### config.mk
export PLATFORM = asap7
export DESIGN_NAME = halton_sng_ctrl
export DESIGN_NICKNAME = d
export VERILOG_FILES = /design/src/rtl/sc_pkg.sv /design/src/rtl/sc_ones_counter.sv /design/src/rtl/halton_sng_ctrl.sv
export SDC_FILE = /design/constraint.sdc
export NUM_CORES = 1
export LEC_CHECK = 0
export ABC_AREA = 1
export ABC_CLOCK_PERIOD_IN_PS = 370
export BUFFER_PORTS_ARGS = -buffer_cell BUFx4_ASAP7_75t_R
export CORE_UTILIZATION = 45
export CORNER = TC
export CTS_CLUSTER_DIAMETER = 30
export DETAILED_ROUTE_END_ITERATION = 8
export HOLD_SLACK_MARGIN = 6.0
export PLACE_DENSITY = 0.76
export SLEW_MARGIN = 20
export SYNTH_ARGS = -nofsm -noshare
export SYNTH_HDL_FRONTEND = slang
export SYNTH_HIERARCHICAL = 1
export SYNTH_MINIMUM_KEEP_SIZE = 0
export SYNTH_SLANG_ARGS = --single-unit
### constraint.sdc
# times in ps, capacitances in fF
create_clock -name clk -period 370 [get_ports clk]
set_input_delay 74 -clock clk [delete_from_list [all_inputs] [get_ports clk]]
set_output_delay 74 -clock clk [all_outputs]
set_load 1 [all_outputs]
### src/rtl/sc_pkg.sv
// Shared definitions for the stochastic-number controller and its decoder.
package sc_pkg;

  localparam int RND_W_DEF = 27;

  typedef enum logic [2:0] {
    IDLE,
    LOAD,
    RUN,
    DRAIN,
    DONE
  } sc_state_t;

  // Unsigned "sample below operand" test; both operands arrive zero-extended.
  function automatic logic sn_lt(input logic [31:0] sample, input logic [31:0] value);
    return sample < value;
  endfunction

endpackage

### src/rtl/sc_ones_counter.sv
// Saturating ones counter with synchronous clear; shared with the SN-to-binary decoder.
module sc_ones_counter #(
  parameter int W = 13
) (
  input  logic         clk,
  input  logic         reset,
  input  logic         clear,
  input  logic         inc,
  output logic [W-1:0] count
);

  always_ff @(posedge clk) begin
    if (reset || clear) begin
      count <= '0;
    end else if (inc && (count != {W{1'b1}})) begin
      count <= count + W'(1);
    end
  end

endmodule

### src/rtl/halton_sng_ctrl.sv
// Turns a binary operand into a 2^LEN_LOG2-bit stochastic stream by comparing it
// against a bit-reversed-counter (base-2 Halton) generator, and counts the ones.
module halton_sng_ctrl
  import sc_pkg::*;
#(
  parameter int RND_W    = RND_W_DEF,
  parameter int PREC     = 12,
  parameter int LEN_LOG2 = 12
) (
  input  logic                clk,
  input  logic                reset,
  input  logic                in_valid,
  output logic                in_ready,
  input  logic [PREC-1:0]     in_value,
  input  logic [RND_W-1:0]    in_seed,
  output logic                rng_load,
  output logic [RND_W-1:0]    rng_seed,
  input  logic [RND_W-1:0]    rnd_in,
  output logic                sn_valid,
  output logic                sn_bit,
  output logic                done,
  output logic [LEN_LOG2:0]   ones_count,
  output logic                busy
);

  sc_state_t           state, state_next;
  logic [PREC-1:0]     value;
  logic [LEN_LOG2-1:0] run_cnt;
  logic                accept;
  logic                run_last;
  logic                cmp;
  logic                unused_rnd_low;

  assign in_ready = (state == IDLE);
  assign busy     = (state != IDLE);
  assign accept   = in_valid && in_ready;
  assign run_last = &run_cnt;
  assign cmp      = sn_lt(32'(rnd_in[RND_W-1 -: PREC]), 32'(value));

  // Only the top PREC bits of the sample take part in the compare.
  assign unused_rnd_low = ^rnd_in[RND_W-PREC-1:0];

  always_ff @(posedge clk) begin
    if (reset) begin
      state <= IDLE;
    end else begin
      state <= state_next;
    end
  end

  always_comb begin
    state_next = state;
    rng_load   = 1'b0;
    done       = 1'b0;
    case (state)
      IDLE:    if (accept) state_next = LOAD;
      LOAD: begin
        rng_load   = 1'b1;
        state_next = RUN;
      end
      RUN:     if (run_last) state_next = DRAIN;
      DRAIN:   state_next = DONE;
      DONE: begin
        done       = 1'b1;
        state_next = IDLE;
      end
      default: state_next = IDLE;
    endcase
  end

  always_ff @(posedge clk) begin
    if (reset) begin
      value    <= '0;
      rng_seed <= '0;
      run_cnt  <= '0;
      sn_bit   <= 1'b0;
      sn_valid <= 1'b0;
    end else begin
      if (accept) begin
        value    <= in_value;
        rng_seed <= in_seed;
        run_cnt  <= '0;
      end
      if (state == RUN) begin
        run_cnt <= run_cnt + LEN_LOG2'(1);
        sn_bit  <= cmp;
      end
      // Each stream bit is visible the cycle after its compare.
      sn_valid <= (state == RUN);
    end
  end

  sc_ones_counter #(
    .W(LEN_LOG2 + 1)
  ) u_ones (
    .clk   (clk),
    .reset (reset),
    .clear (accept),
    .inc   ((state == RUN) && cmp),
    .count (ones_count)
  );

endmodule

==> flow_metrics.tcl <==
set metrics [dict create \
    seqPwrFrac 0.443 \
    holdBufCountCts 0 \
    power_mw 0.604 \
    htree_levels 3 \
    synth-seq-area-share 0.375 \
    synth_cells 422 \
    slew_headroom 0.666 \
    cts_buffer_depth 2 \
    rsz0062_at_grt "no" \
    die-area_um2 167 \
    syn-cell-area_um2 53.6 \
    start_util 0.457 \
    rows 40 \
    grt_pass1_wl_um 1600 \
    worst_slew_pin_slew_ps 107 \
    vias 3734 \
    yosysWarningCount 33 \
    drc 0 \
    diodes 0 \
    grt_max_degree 57 \
    numCtsBuffers 9 \
    nFillCells 627 \
    crit_type "flip-flop to flip-flop" \
    hpwl_um 725 \
    via_per_inst 6.16 \
    cts-root-buf "BUFx4" \
    slew_viol_final 0 \
    wire_per_inst_um 1.59 \
    outcome "finished, final reports clean" \
    ant_nets 0 \
    critPathMaxFanout 28 \
    p_comb_frac 0.294 \
    drive_above_1_share 0.449 \
    intPower_mw 0.431 \
    crit_required_ps 427 \
    arrival_ps 372 \
    cts_sinks 69 \
    clock_skew_ps 3.69 \
    synth_top_cell_area_share 0.375 \
    timing.critical_path.to_type "flip-flop" \
    final_nets 590 \
    grt_pass1_vias 3702 \
    synth_top_cells_by_area "DFFHQNx1 38%, OA21x2 12%, NAND2x1 8.0%, NOR2x1 5.9%, INVx1 5.4%" \
    maxCapViolCount 0 \
    synth_nets 491 \
    synth_top_cell_by_area "DFFHQNx1" \
    holdCritPathClass "input port to flip-flop" \
    syn_avg_cell_area_um2 0.127 \
    p_clk_frac 0.263 \
    finalCritPeriodShare 0.851 \
    core_um2 117 \
    hold_violations 0 \
    min_period_ps 315 \
    setup_viol_count_final 0 \
    firstDrtPassIters 3 \
    grtUsageTotal 0.0738 \
    netlist-cell-type-count 32 \
    drt_wl_total_um 965 \
    max_freq_ghz 3.18 \
    ys_ff_latch 69 \
    worstSetupStartpointType "flip-flop" \
    clk_latency_ps 63 \
    tns_ps 0 \
    io_pins 115 \
    cts_setup_buffers 0 \
    peakVddDrop_uv 4290 \
    die_width_um 12.9 \
    cts_tree "done" \
    power.density_nw_per_um2 9180 \
    swShare 0.286 \
    syn2layout_area_growth_pct 22.8 \
    overflow 0 \
    holdWs_ps 33.8 \
    dr.first_iter.drc_count 36 \
    clk_pin_slew_ps 22 \
    cellLeakagePower_nw 60.2 \
    cts_resized 0 \
    port_buffers 99 \
    p_switching_mw 0.173 \
    die_y_um 12.9 \
    routabilityCongestion 0.507 \
]
-- sequential cells by signal, summed over array words and instances, names as in the netlist --
| register | flops |
|---|---|
| sn_bit | 1 |
| state | 3 |
| u_ones/count | 13 |
| sn_valid | 1 |
| value | 12 |
| rng_seed | 27 |
| run_cnt | 12 |
-- critical path, cell delays in order, from the launching register on --
cell and delay, ps:
DFFHQNx1 68, AND3x1 44, NAND2x2 19, INVx5 22
NOR2x1 42, INVx1 64, AO21x1 32, NOR2x1 10
-- cell type report --
| class | instances | area (um2) | area share |
|---|---|---|---|
| Sequential cell | 69 | 20.1 | 0.306 |
| Clock buffer | 14 | 1.63 | 0.0248 |
| Multi-Input combinational cell | 266 | 27.7 | 0.421 |
| Tap cell | 80 | 2.33 | 0.0355 |
| Timing Repair Buffer | 105 | 10.7 | 0.162 |
| Inverter | 70 | 3.18 | 0.0483 |
| Clock inverter | 2 | 0.146 | 0.00222 |
-- path summary, 6_finish.rpt --
path	startpoint	endpoint	slack (ps)	depth (start not counted)
hold / removal	reset	sn_bit	34	2
setup reg to reg	state[2]	u_ones/count[8]	55	7
hold reg to reg	u_ones/count[12]	u_ones/count[12]	60	1
setup / recovery	state[2]	u_ones/count[8]	55	7
-- cells in the final DEF, fill, tap and decap left out, types with 2 or more instances in the layout --
cell type and instances:
AND2x2 9, AND3x1 13, AND3x2 2, AO21x1 15, AOI21x1 23, BUFx10 2
BUFx3 5, BUFx4 108, BUFx4f 2, DFFHQNx1 69, INVx1 66, INVx2 2
INVx3 3, NAND2x1 49, NAND2x2 3, NOR2x1 36, NOR2x2 6, NOR3x1 2
OA211x2 13, OA21x2 61, OAI21x1 11, OR3x1 2, XOR2x2 13
-- Yosys cell counts --
| library cell | instances |
|---|---|
| NOR2x1 | 36 |
| NOR2x2 | 6 |
| NOR3x1 | 2 |
| OA22x2 | 1 |
| AND2x2 | 9 |
| OR3x1 | 2 |
| INVx3 | 1 |
| AND3x1 | 13 |
| OA21x2 | 61 |
| NAND3x2 | 1 |
| AOI21x1 | 23 |
| NAND2x2 | 3 |
| DFFHQNx1 | 69 |
| AO21x2 | 1 |
| INVx5 | 1 |
| BUFx12f | 5 |
| OR4x1 | 1 |
| XOR2x2 | 13 |
| BUFx2 | 6 |
| AND4x1 | 1 |
| AND2x4 | 1 |
| BUFx4f | 1 |
| INVx1 | 66 |
| NAND2x1 | 49 |
| OAI21x1 | 11 |
| NAND3x1 | 1 |
| BUFx6f | 5 |
| OA211x2 | 13 |
| AOI211x1 | 1 |
| AO21x1 | 15 |
| INVx2 | 2 |
| AND3x2 | 2 |
-- power by group through the flow --
stage	combinational, mW	sequential [mW]	clock, mW
3_3_place_gp	0.177	0.277	0
6_report	0.177	0.268	0.159
5_1_grt	0.187	0.269	0.168
4_1_cts	0.179	0.268	0.161
3_5_place_dp	0.178	0.277	0
2_1_floorplan	0.144	0.276	0
-- stage by stage --
step	util	instance area, um2	worst slack (ps)	cells
after floorplan	-	53.6	52.3	422
after global placement	0.546	64.0	32.3	590
after detailed placement	0.546	64.0	30.4	590
after CTS	0.561	65.8	51.8	606
after global routing	0.561	65.8	32.4	606
final	0.561	65.8	55.1	606
-- kinds of logic (layout without fill, tap and decap cells) --
group	Yosys count	after routing	share of synthesized area
xor+xnor	13	13	0.0389
buf+inv	87	191	0.108
simple gates	127	127	0.227
compound gates	126	126	0.251
flops	69	69	0.375
-- routing by layer --
| metal | GRT usage | routed length, um |
|---|---|---|
| M7 | 0 | 0 |
| M6 | 0 | 0 |
| M5 | 0.0350 | 49 |
| M4 | 0.0301 | 89 |
| M3 | 0.135 | 429 |
| M2 | 0.165 | 396 |
(Power assumes the default switching activity.)
